File: config.mk
export PLATFORM = asap7
export DESIGN_NAME = pc_redirect_controller
export DESIGN_NICKNAME = d
export VERILOG_FILES = /design/src/rtl/pc_redirect_controller.sv
export SDC_FILE = /design/constraint.sdc
export NUM_CORES = 1
export LEC_CHECK = 0
export ABC_AREA = 1
export BUFFER_PORTS_ARGS = -buffer_cell BUFx2_ASAP7_75t_R
export CORE_MARGIN = 1
export CORE_UTILIZATION = 30
export CORNER = TC
export DETAILED_ROUTE_END_ITERATION = 12
export GPL_ROUTABILITY_DRIVEN = 0
export PLACE_DENSITY = 0.62
export SYNTH_ARGS = -nofsm -noshare
export SYNTH_HDL_FRONTEND = slang
export SYNTH_SLANG_ARGS = --single-unit
File: constraint.sdc
# times in ps, capacitances in fF
create_clock -name clk -period 370 [get_ports clk]
set_clock_uncertainty 5 [all_clocks]
set_input_delay 92.5 -clock clk [delete_from_list [all_inputs] [get_ports clk]]
set_output_delay 92.5 -clock clk [all_outputs]
set_load 3 [all_outputs]
File: src/rtl/pc_redirect_controller.sv
// Fetch PC register and redirect sequencer: selects PC+4, branch or jump target, drives the IF/ID flush.
// Optional jr/jalr redirect path is compiled in when JR_SUPPORT_EN is defined.
module pc_redirect_controller #(
    parameter logic [31:0] RESET_PC    = 32'h0000_0000,
    parameter int          REDIR_CNT_W = 16
) (
    input  logic                   clk,
    input  logic                   reset,
    input  logic                   stall,
    input  logic                   jump_valid,
    input  logic [31:0]            jump_addr,
    input  logic                   branch_taken,
    input  logic [31:0]            branch_addr,
    input  logic                   halt_req,
`ifdef JR_SUPPORT_EN
    input  logic                   jr_valid,
    input  logic [31:0]            jr_addr,
`endif
    output logic [31:0]            pc,
    output logic [31:0]            pc_plus4,
    output logic                   if_id_flush,
    output logic                   fetch_valid,
    output logic [1:0]             ctrl_state,
    output logic [REDIR_CNT_W-1:0] redirect_count
);

    typedef enum logic [1:0] {
        ST_IDLE   = 2'd0,
        ST_RUN    = 2'd1,
        ST_REDIR  = 2'd2,
        ST_HALTED = 2'd3
    } state_t;

    localparam logic [31:0]            ALIGN_MASK = 32'hFFFF_FFFC;
    localparam logic [31:0]            PC_STEP    = 32'd4;
    localparam logic [REDIR_CNT_W-1:0] CNT_ONE    = {{(REDIR_CNT_W-1){1'b0}}, 1'b1};
    localparam logic [REDIR_CNT_W-1:0] CNT_MAX    = {REDIR_CNT_W{1'b1}};

    state_t                 state_q, state_d;
    logic [31:0]            pc_q, pc_d;
    logic [REDIR_CNT_W-1:0] cnt_q, cnt_d;

    logic                   redir_req;
    logic [31:0]            redir_target_raw;
    logic [31:0]            redir_target;
    logic [31:0]            pc_inc;

    assign pc_inc = pc_q + PC_STEP;

    // Redirect source selection: a branch always wins; jr (when present) beats a plain jump.
    always_comb begin
        redir_req        = branch_taken | jump_valid;
        redir_target_raw = jump_addr;
`ifdef JR_SUPPORT_EN
        redir_req = redir_req | jr_valid;
        if (jr_valid) begin
            redir_target_raw = jr_addr;
        end
`endif
        if (branch_taken) begin
            redir_target_raw = branch_addr;
        end
        redir_target = redir_target_raw & ALIGN_MASK;
    end

    always_comb begin
        state_d     = state_q;
        pc_d        = pc_q;
        cnt_d       = cnt_q;
        if_id_flush = 1'b0;
        fetch_valid = 1'b0;

        case (state_q)
            ST_IDLE: begin
                state_d = ST_RUN;
            end

            ST_RUN: begin
                fetch_valid = 1'b1;
                if (stall) begin
                    // Requesters hold their requests; they are re-evaluated once the stall drops.
                    state_d = ST_RUN;
                end else if (halt_req) begin
                    state_d = ST_HALTED;
                end else if (redir_req) begin
                    pc_d        = redir_target;
                    if_id_flush = 1'b1;
                    state_d     = ST_REDIR;
                    if (cnt_q != CNT_MAX) begin
                        cnt_d = cnt_q + CNT_ONE;
                    end
                end else begin
                    pc_d = pc_inc;
                end
            end

            ST_REDIR: begin
                // IF/ID holds the flushed bubble, so any request seen now is stale.
                fetch_valid = 1'b1;
                if (!stall) begin
                    pc_d    = pc_inc;
                    state_d = ST_RUN;
                end
            end

            ST_HALTED: begin
                state_d = ST_HALTED;
            end

            default: begin
                state_d = ST_IDLE;
            end
        endcase
    end

    always_ff @(posedge clk or posedge reset) begin
        if (reset) begin
            state_q <= ST_IDLE;
            pc_q    <= RESET_PC & ALIGN_MASK;
            cnt_q   <= '0;
        end else begin
            state_q <= state_d;
            pc_q    <= pc_d;
            cnt_q   <= cnt_d;
        end
    end

    assign pc             = pc_q;
    assign pc_plus4       = pc_inc;
    assign ctrl_state     = state_q;
    assign redirect_count = cnt_q;

endmodule
==> results of run 1 <==
==> flip-flops by register name, indices dropped and copies added, names as in the netlist <==
signal and cells:
ctrl_state 2, pc 30, redirect_count 16
==> Yosys cell counts (2+ instances only) <==
master	count
OA21x2	11
NAND3x1	6
OAI22x1	7
AO22x1	3
INVx1	55
AND4x1	2
AOI22x1	2
BUFx3	4
AND2x2	58
AOI21x1	22
AND3x1	6
NOR2x1	55
NAND2x1	64
NAND2x2	3
DFFASRHQNx1	48
NOR3x1	10
XOR2x2	23
OAI21x1	47
NOR2x2	5
BUFx6f	2
OR2x2	6
AO21x1	43
BUFx2	18
INVx2	8
==> what timing repair did <==
action                     4_1_cts  5_1_grt
pin swaps                       33       38
setup buffers                   28       25
hold buffers                     0        0
resized for setup               57       24
setup endpoints to repair       23       25
==> cell usage in the layout, fill, tap and decap left out, types with 11 or more instances in the layout <==
cell         instances
NAND2x1             55
DFFASRHQNx1         48
NOR2x2              16
TIEHIx1             48
BUFx2              122
AND2x2              51
OA21x2              11
XOR2x2              23
AOI21x1             22
AO21x1              43
INVx1               52
INVx2               11
OAI21x1             47
NAND2x2             12
BUFx3               78
BUFx6f              30
NOR2x1              44
==> report_power, final <==
| part | internal, W | switching (W) | leakage, nW |
|---|---|---|---|
| registers | 0.000232 | 0.0000611 | 8.25 |
| clock network | 0.0000386 | 0.0000494 | 0.972 |
| logic | 0.000434 | 0.000458 | 64.4 |
| total | 0.000704 | 0.000568 | 73.6 |
==> cells by family (layout without fill, tap and decap cells) <==
family | Yosys count | in the layout | synth area share
AND/OR/NAND/NOR | 218 | 218 | 0.3324
AO/OA/AOI/OAI | 138 | 138 | 0.2392
buffers and inverters | 88 | 300 | 0.07981
flip-flops | 48 | 48 | 0.2887
XOR/XNOR | 23 | 23 | 0.05852
other | 2 | 52 | 0.001388
==> critical path, stage by stage (launching register included) <==
cell and delay (ps):
DFFASRHQNx1 70, NOR2x2 21, NAND2x2 23, NOR2x2 35, NAND3x2 33, INVx2 11
NAND2x1 14, AND2x2 24, BUFx6f 17
==> area by class of cell <==
| cell class | instances | area (sq um) | area share |
|---|---|---|---|
| Clock buffer | 7 | 0.7873 | 0.008838 |
| Timing Repair Buffer | 230 | 20.14 | 0.2260 |
| Sequential cell | 48 | 18.20 | 0.2043 |
| Tap cell | 106 | 3.091 | 0.03470 |
| Tie cell | 52 | 2.274 | 0.02553 |
| Inverter | 63 | 2.916 | 0.03273 |
| Multi-Input combinational cell | 379 | 41.68 | 0.4679 |
==> how the worst max path moves through the flow <==
stage	startpoint	endpoint	slack, ps	cells past startpoint
after floorplan	pc[2]	pc_plus4[25]	0.5	7
after global placement	pc[2]	pc_plus4[25]	7	8
after detailed placement	pc[2]	pc_plus4[25]	6	8
after CTS	pc[12]	pc_plus4[19]	-49	7
after global routing	pc[3]	pc_plus4[17]	-52	7
final	pc[3]	pc_plus4[25]	-38	8
==> metrics by stage <==
step	hold slack (ps)	cell area, sq um
after floorplan	49.68	65.35
final	50.94	89.08
after detailed placement	52.02	79.78
after global placement	52.09	79.78
after CTS	52.06	85.48
after global routing	53.13	89.08
==> metal layers <==
metal | GRT usage | up-vias | routed length (um) | part of all wire
M5 | 0.01808 | 0 | 63 | 0.037
M2 | 0.1612 | 2851 | 614 | 0.36
M1 | - | 2110 | - | -
M3 | 0.1545 | 270 | 826 | 0.48
M6 | 0 | 0 | 0 | 0
M4 | 0.03825 | 71 | 211 | 0.12
M7 | 0 | - | 0 | 0
==> metrics.md, run 1 <==
| Metric | Value |
|---|---|
| Status | `complete, but fails checks` |
| Failing checks | `negative setup slack` |
| Reg2reg setup slack | `slightly above 60 ps` |
| Synth area leader | `DFFASRHQNx1` |
| CP required | `between 200 and 300 ps` |
| Mapped cell area | `63.03 sq um` |
| VDD IR max | `3.829 mV` |
| Synth warn | `1` |
| Finished Core Util | `0.4318` |
| Starting density of the core | `0.3055` |
| Critical path data arrival time | `310 ps` |
| CTS tree | `done` |
| Count of cell types in the netlist | `33` |
| Final hold vios | `0` |
| Die Area | `272.1 sq um` |
| Worst slew margin | `0.3042` |
| Vias in the first global route | `5120` |
| Worst Hold Endpoint | `redirect_count[14]` |
| Avg Inst Size Synth | `0.1219 sq um` |
| Pin count of the biggest net entering global routing | `between 40 and 50` |
| Cells after Synth | `517` |
| Synth Register Bits | `48` |
| GRT overflow | `0` |
| Hold depth | `1` |
| Crit path launch type | `register` |
| Setup ws final | `-37.67 ps` |
| Unrepaired setup endpoints after global routing | `true` |
| Reg-to-reg endpoint | `redirect_count[3]` |
| Core Area | `206.3 sq um` |
| Row count | `53` |
| Iteration-0 DRC Markers | `66` |
| Slew @ Worst Pin | `222.7 ps` |
| Max-cap viol count | `0` |
| Seq/Total Area, Yosys | `0.2887` |
| # nets final | `approximately 850` |
| Pre-CTS WS | `6.384 ps` |
| Global-route wire length before repair | `2575 um` |
| Crit end category | `output pin` |
| Clk slew on worst S/H paths | `approximately 26 ps` |
| Pre-Repair DR Iteration Count | `4` |
| Clk Tree Root Cell | `BUFx4` |
| Number of port buffers | `145` |
| Max Freq | `2.453 GHz` |
| PwrDens | `~14000 nW/um^2` |
| ANT nets after route | `0` |
| Setup Crit Path Kind | `reg2out` |
| Fin cells | `885` |
| Clk sinks | `48` |
| Layout area overhead | `41.34%` |
| Final worst-path cycle share | `1.102` |
| Fillers | `roughly 1100` |
| Vias | `around 5300` |
| Leakage power | `73.57 nW` |
| Chip height | `16.49 um` |
| DPL Wire Length | `1338 um` |
| Worst-path fanout max | `8` |
| CTS H-tree depth | `2` |
| Top_reg_cell synth | `DFFASRHQNx1` |
| Max-slew violations | `0` |
| HP Start | `redirect_count[14]` |
| Io pins | `about 150` |
| HP Class | `reg2reg` |
| Worst R2R Path Depth | `7` |
| Num CTS Buffers | `5` |
| Worst-skew pair later-pin latency | `60 ps` |
| Placed Cells incl. Taps | `about 830` |
| Post-synth top area share | `0.2887` |
| Residual DRC | `0` |
| Async set-reset flop share out of synthesis | `1.000` |
| Total power | `0.001273 W` |
| Max clock buf depth | `2` |
| Vias per cell | `about 6.0` |
| Detailed Route WL | `1715 um` |
| Setup violations, final | `25` |
| Ant diodes | `0` |
| Share of cells above drive strength 1 | `0.4878` |
| WL/cell | `a little under 2 um` |
| Worst reg2reg startpoint | `redirect_count[9]` |
| Die W | `16.49 um` |
| Gr usage total | `0.07622` |
| Area contributors post-synth | `DFFASRHQNx1, NAND2x1, OAI21x1, AND2x2, NOR2x1` |
| Tmin final | `between 400 and 500 ps` |
| Setup TNS | `-626.7 ps` |
Power figures use the tool's default switching activity.
==> run 2: changes to the inputs <==
- PLACE_DENSITY: 0.62 -> not set
- PLACE_DENSITY_LB_ADDON: not set -> 0.3
==> run 2 against run 1 <==
Fmax about the same. Wire length decreased by 1.1%. Die area unchanged. Sequential power about the same. Count of clock-buffer cells in the layout unchanged. Combinational power decreased by 1%. Sequential cell count unchanged. Clock power increased by 8.7%. Non-clock buffer count increased by 2. The run still ends with negative setup slack unresolved. Critical path type unchanged. Worst setup slack got worse by 0.19 ps. Critical path depth unchanged. Via count decreased by 0.26%.
==> metrics.md, run 2 (same netlist as run 1, synthesis figures left out) <==
| Metric | Value |
|---|---|
| Status | `complete, but fails checks` |
| Failing checks | `negative setup slack` |
| VDD IR max | `4.050 mV` |
| Die W | `16.49 um` |
| M2 WL | `615 um` |
| Critical path data arrival time | `310 ps` |
| Unrepaired setup endpoints after global routing | `true` |
| Row count | `53` |
| Pre-Repair DR Iteration Count | `4` |
| CP required | `273 ps` |
| Critical Path Start | `pc[2]` |
| HP Start | `redirect_count[14]` |
| Pre-CTS WS | `5.524 ps` |
| Residual DRC | `0` |
| Crit end category | `output pin` |
| Max Freq | `between 2 and 2.5 GHz` |
| Largest register FFs | `30` |
| Core Area | `206.3 sq um` |
| Chip height | `16.49 um` |
| Reg-to-reg endpoint | `redirect_count[3]` |
| Multi-input gate area | `approximately 42 sq um` |
| Hold depth | `1` |
| Final hold vios | `0` |
| Max-cap viol count | `0` |
| Tmin final | `407.9 ps` |
| Max clock buf depth | `2` |
| Vias | `about 5300` |
| Layout area overhead | `41.75%` |
| Worst slew margin | `0.4915` |
| CTS tree | `done` |
| Io pins | `around 150` |
| Commonest cells after routing, fill and taps aside | `BUFx2, BUFx3, INVx1, AND2x2, NAND2x1` |
| CTS H-tree depth | `2` |
| Register Area | `18.20 sq um` |
| Worst-path fanout max | `6` |
| Crit path buffers/inverters | `2` |
| Clk sinks | `48` |
| Worst R2R Path Depth | `8` |
| Crit path launch type | `register` |
| Worst path max stage delay | `71 ps` |
| Worst reg2reg startpoint | `redirect_count[1]` |
| ANT nets after route | `0` |
| Num CTS Buffers | `5` |
| Fillers | `between 1000 and 1500` |
| Starting density of the core | `0.3055` |
| Clk Tree Root Cell | `BUFx4` |
| Max-slew violations | `0` |
| Clk slew on worst S/H paths | `25 ps` |
| Worst Hold Endpoint | `redirect_count[14]` |
| # nets final | `~850` |
| Setup ws final | `-37.85 ps` |
| Vias per cell | `slightly below 6` |
| Pin count of the biggest net entering global routing | `49` |
| Vias in the first global route | `a little over 5000` |
| Slew @ Worst Pin | `about 160 ps` |
| DR WL M4 | `207 um` |
| Detailed Route WL | `between 1500 and 2000 um` |
| Ant diodes | `0` |
| WL/cell | `1.910 um` |
| Final worst-path cycle share | `1.102` |
| Global-route wire length before repair | `approximately 2600 um` |
| Gr usage total | `0.07614` |
| Critical Path, Cell by Cell | `NOR2x2, NAND2x2, NOR2x2, BUFx6f, NAND2x2, NOR3x1, OR2x2, BUFx6f` |
| Share of cells above drive strength 1 | `0.4885` |
| GRT overflow | `0` |
| DPL Wire Length | `~1300 um` |
| Setup Crit Path Kind | `reg2out` |
| Most common cell after layout, fill and taps aside | `BUFx2` |
| Delay-heaviest family, CP | `simple AND/OR/NAND/NOR gates` |
| Fin cells | `888` |
| Placed Cells incl. Taps | `826` |
| Leakage power | `roughly 74 nW` |
| M3 WL post-DR | `798 um` |
| Die Area | `272.1 sq um` |
| Hold_ws | `a little over 50 ps` |
| Slowest-stage cell, CP | `DFFASRHQNx1` |
| Iteration-0 DRC Markers | `51` |
| Setup violations, final | `23` |
| PwrDens | `approximately 14000 nW/um^2` |
| Worst-skew pair later-pin latency | `60 ps` |
| Number of port buffers | `145` |
| HP Class | `reg2reg` |
| Reg2reg setup slack | `46 ps` |
==> run 2: changes by cell type in the layout (fill, tap and decap cells not counted) <==
cell	previous run	this run
NAND2x1	55	51
INVx2	11	10
NOR2x1	44	48
BUFx10	1	0
INVx3	0	1
BUFx4f	1	0
INVx1	52	53
NAND2x2	12	16
AND2x4	7	5
BUFx6f	30	32
AND2x2	51	53
NOR2x2	16	12
BUFx8	0	2
==> run 2: metrics by stage <==
stage	setup TNS (ps)	instance area, sq um	total power (W)	util
final	-629.4	89.35	0.001273	0.4330
after global placement	0	79.93	0.001038	0.3874
after floorplan	0	65.35	0.0008025	-
after detailed placement	0	79.93	0.001040	0.3874
after global routing	-946.0	89.35	0.001326	0.4330
after CTS	-829.2	85.56	0.001224	0.4147
==> run 2: repair_timing <==
item,in CTS,in global routing
setup buffers,27,28
hold buffers,0,0
hold endpoints to repair,0,0
endpoints found under the setup margin,23,25
gates resized for setup,51,26
pin swaps,25,53
==> run 2: layout make-up <==
type / count / share of cell area
Tap cell: 106 / 0.03460
Inverter: 63 / 0.03247
Tie cell: 52 / 0.02546
Sequential cell: 48 / 0.2037
Timing Repair Buffer: 232 / 0.2281
Clock buffer: 7 / 0.009628
Clock inverter: 1 / 0.0008159
Multi-Input combinational cell: 379 / 0.4652
==> run 2: layer usage <==
metal | track usage | part of all wire
M2 | 0.1647 | 0.36
M3 | 0.1518 | 0.47
M4 | 0.03386 | 0.12
M5 | 0.02203 | 0.044
M6 | 0 | 0
M7 | 0 | 0
==> run 2: worst max path at each step <==
stage               slack (ps)  depth (start not counted)            to
floorplan                  0.5                          7  pc_plus4[25]
global placement             7                          8  pc_plus4[25]
detailed placement           6                          8  pc_plus4[25]
CTS                        -48                          7  pc_plus4[27]
global route               -52                          8  pc_plus4[27]
finish                     -38                          8  pc_plus4[27]
==> run 2: where the power goes <==
| part | internal (W) | switching [W] |
|---|---|---|
| Clock | 0.0000438 | 0.0000520 |
| Sequential | 0.000232 | 0.0000621 |
| Combinational | 0.000432 | 0.000452 |
==> run 3: changes to the inputs <==
- CORE_ASPECT_RATIO: not set -> 1.4
==> run 3 against run 2 <==
The flow still finishes with violations (negative setup slack). Count of clock-buffer cells in the layout down 1. Die area up 0.31%. Sequential share of layout area up 0.66 points. Critical path type unchanged.
==> metrics.md, run 3 (same netlist as run 1, synthesis figures left out) <==
| Metric | Value |
|---|---|
| Status | `complete, but fails checks` |
| Failing checks | `negative setup slack` |
| Fin cells | `884` |
| WL/cell | `1.891 um` |
| Reg2reg setup slack | `66 ps` |
| Slew @ Worst Pin | `around 160 ps` |
| Worst Hold Endpoint | `redirect_count[14]` |
| CP required | `roughly 270 ps` |
| Num CTS Buffers | `5` |
| DPL Wire Length | `~1300 um` |
| Share of cells above drive strength 1 | `0.4657` |
| Detailed Route WL | `1672 um` |
| Worst slew margin | `0.4919` |
| Clk Tree Root Cell | `BUFx4` |
| Critical Path Start | `pc[7]` |
| HP Class | `reg2reg` |
| Setup TNS | `-687.9 ps` |
| Chip height | `19.15 um` |
| M2 WL | `between 500 and 600 um` |
| # nets final | `827` |
| Fin area | `about 87 sq um` |
| Clk sinks | `48` |
| Die W | `14.25 um` |
| Fillers | `1157` |
| Number of port buffers | `145` |
| Pin count of the biggest net entering global routing | `49` |
| Crit end category | `output pin` |
| Worst reg2reg startpoint | `redirect_count[1]` |
| GRT overflow | `0` |
| VDD IR max | `2.956 mV` |
| Final worst-path cycle share | `1.113` |
| DR WL M4 | `139 um` |
| Max Freq | `2.429 GHz` |
| Register Area | `18.20 sq um` |
| Io pins | `154` |
| Commonest cells after routing, fill and taps aside | `BUFx2, BUFx3, NAND2x1` |
| Iteration-0 DRC Markers | `just over 50` |
| Pre-CTS WS | `~12 ps` |
| Starting density of the core | `0.3036` |
| Final hold vios | `0` |
| Die Area | `272.9 sq um` |
| Core Area | `between 200 and 250 sq um` |
| Vias | `5114` |
| Crit path launch type | `register` |
| Highest metal used | `M5` |
| Ant diodes | `0` |
| Placed Cells incl. Taps | `850` |
| Largest register FFs | `30` |
| Clk slew on worst S/H paths | `31 ps` |
| Worst-path fanout max | `8` |
| Residual DRC | `0` |
| Unrepaired setup endpoints after global routing | `true` |
| CTS H-tree depth | `2` |
| Tmin final | `about 410 ps` |
| ANT nets after route | `0` |
| Max clock buf depth | `2` |
| Hold depth | `1` |
| Max-cap viol count | `0` |
| Hold_ws | `50.67 ps` |
| Reg-to-reg endpoint | `redirect_count[3]` |
| Vias in the first global route | `about 5000` |
| Most common cell after layout, fill and taps aside | `BUFx2` |
| Pre-Repair DR Iteration Count | `3` |
| Setup Crit Path Kind | `reg2out` |
| Global-route wire length before repair | `roughly 2600 um` |
| Critical path data arrival time | `314 ps` |
| Multi-input gate area | `41.22 sq um` |
| Setup ws final | `-41.65 ps` |
| Layout area overhead | `37.29%` |
| Max-slew violations | `0` |
| CTS tree | `done` |
| HP Start | `redirect_count[14]` |
| Worst R2R Path Depth | `9` |
| Vias per cell | `5.785` |
| Placed instance area | `80.86 sq um` |
| PwrDens | `14060 nW/um^2` |
| Leakage power | `67.58 nW` |
| Worst-skew pair later-pin latency | `~62 ps` |
| Gr usage total | `0.07463` |
| Row count | `63` |
| M3 WL post-DR | `roughly 880 um` |
| Setup violations, final | `24` |
## run 3: changes by cell type in the layout (fill, tap and decap cells not counted), moves of 6 or more
cell     before  now
BUFx3        78   59
BUFx6f       32   19
BUFx2       122  130
NAND2x1      51   57
NAND2x2      16   10
## run 3: per-stage QoR
stage / total power (W) / util
final: 0.001217 / 0.4168
after global routing: 0.001266 / 0.4168
after CTS: 0.001177 / 0.4055
after detailed placement: 0.001039 / 0.3895
after global placement: 0.001038 / 0.3895
after floorplan: 0.0008025 / -
## run 3: cell type report
class,count,area share
tie cells,52,0.02628
well taps,126,0.04246
flip-flops and latches,48,0.2103
clock inverters,2,0.002022
repair buffers,208,0.2012
clock buffers,6,0.007919
multi-input cells,379,0.4763
inverters,63,0.03353
## run 3: worst max-delay path, cell delays in order, from the launching register on
cell and delay [ps]:
DFFASRHQNx1 74, NOR2x1 21, NAND2x1 16, NOR2x2 34, AND2x2 38, AOI21x1 17
OR2x2 26, BUFx2 23
## run 3: power by group
group | leakage [nW] | total [W] | switching [W] | internal (W)
clock network | 1.04 | 0.0000913 | 0.0000547 | 0.0000365
registers | 8.25 | 0.000293 | 0.0000616 | 0.000232
logic | 58.3 | 0.000832 | 0.000441 | 0.000391
total | 67.6 | 0.00122 | 0.000558 | 0.000659
## run 3: repair_timing
action                                  4_1_cts  5_1_grt
gates cloned                                  0        0
resized for setup                            22       31
pin swaps                                    17       23
endpoints found under the setup margin       25       26
hold buffers                                  0        0
setup buffers                                15       12
## run 3: per-layer routing
layer	vias up	track usage
M7	-	0
M3	249	0.1666
M2	2723	0.1462
M5	0	0.01842
M4	74	0.02936
M1	2068	-
M6	0	0
## run 3: worst max path at each step
stage,to,slack (ps),depth (start not counted)
after floorplan,pc_plus4[25],0.5,7
after global placement,pc_plus4[25],12,8
after detailed placement,pc_plus4[25],12,8
after CTS,pc_plus4[21],-45,7
after global routing,pc_plus4[31],-54,7
final,pc_plus4[29],-42,7
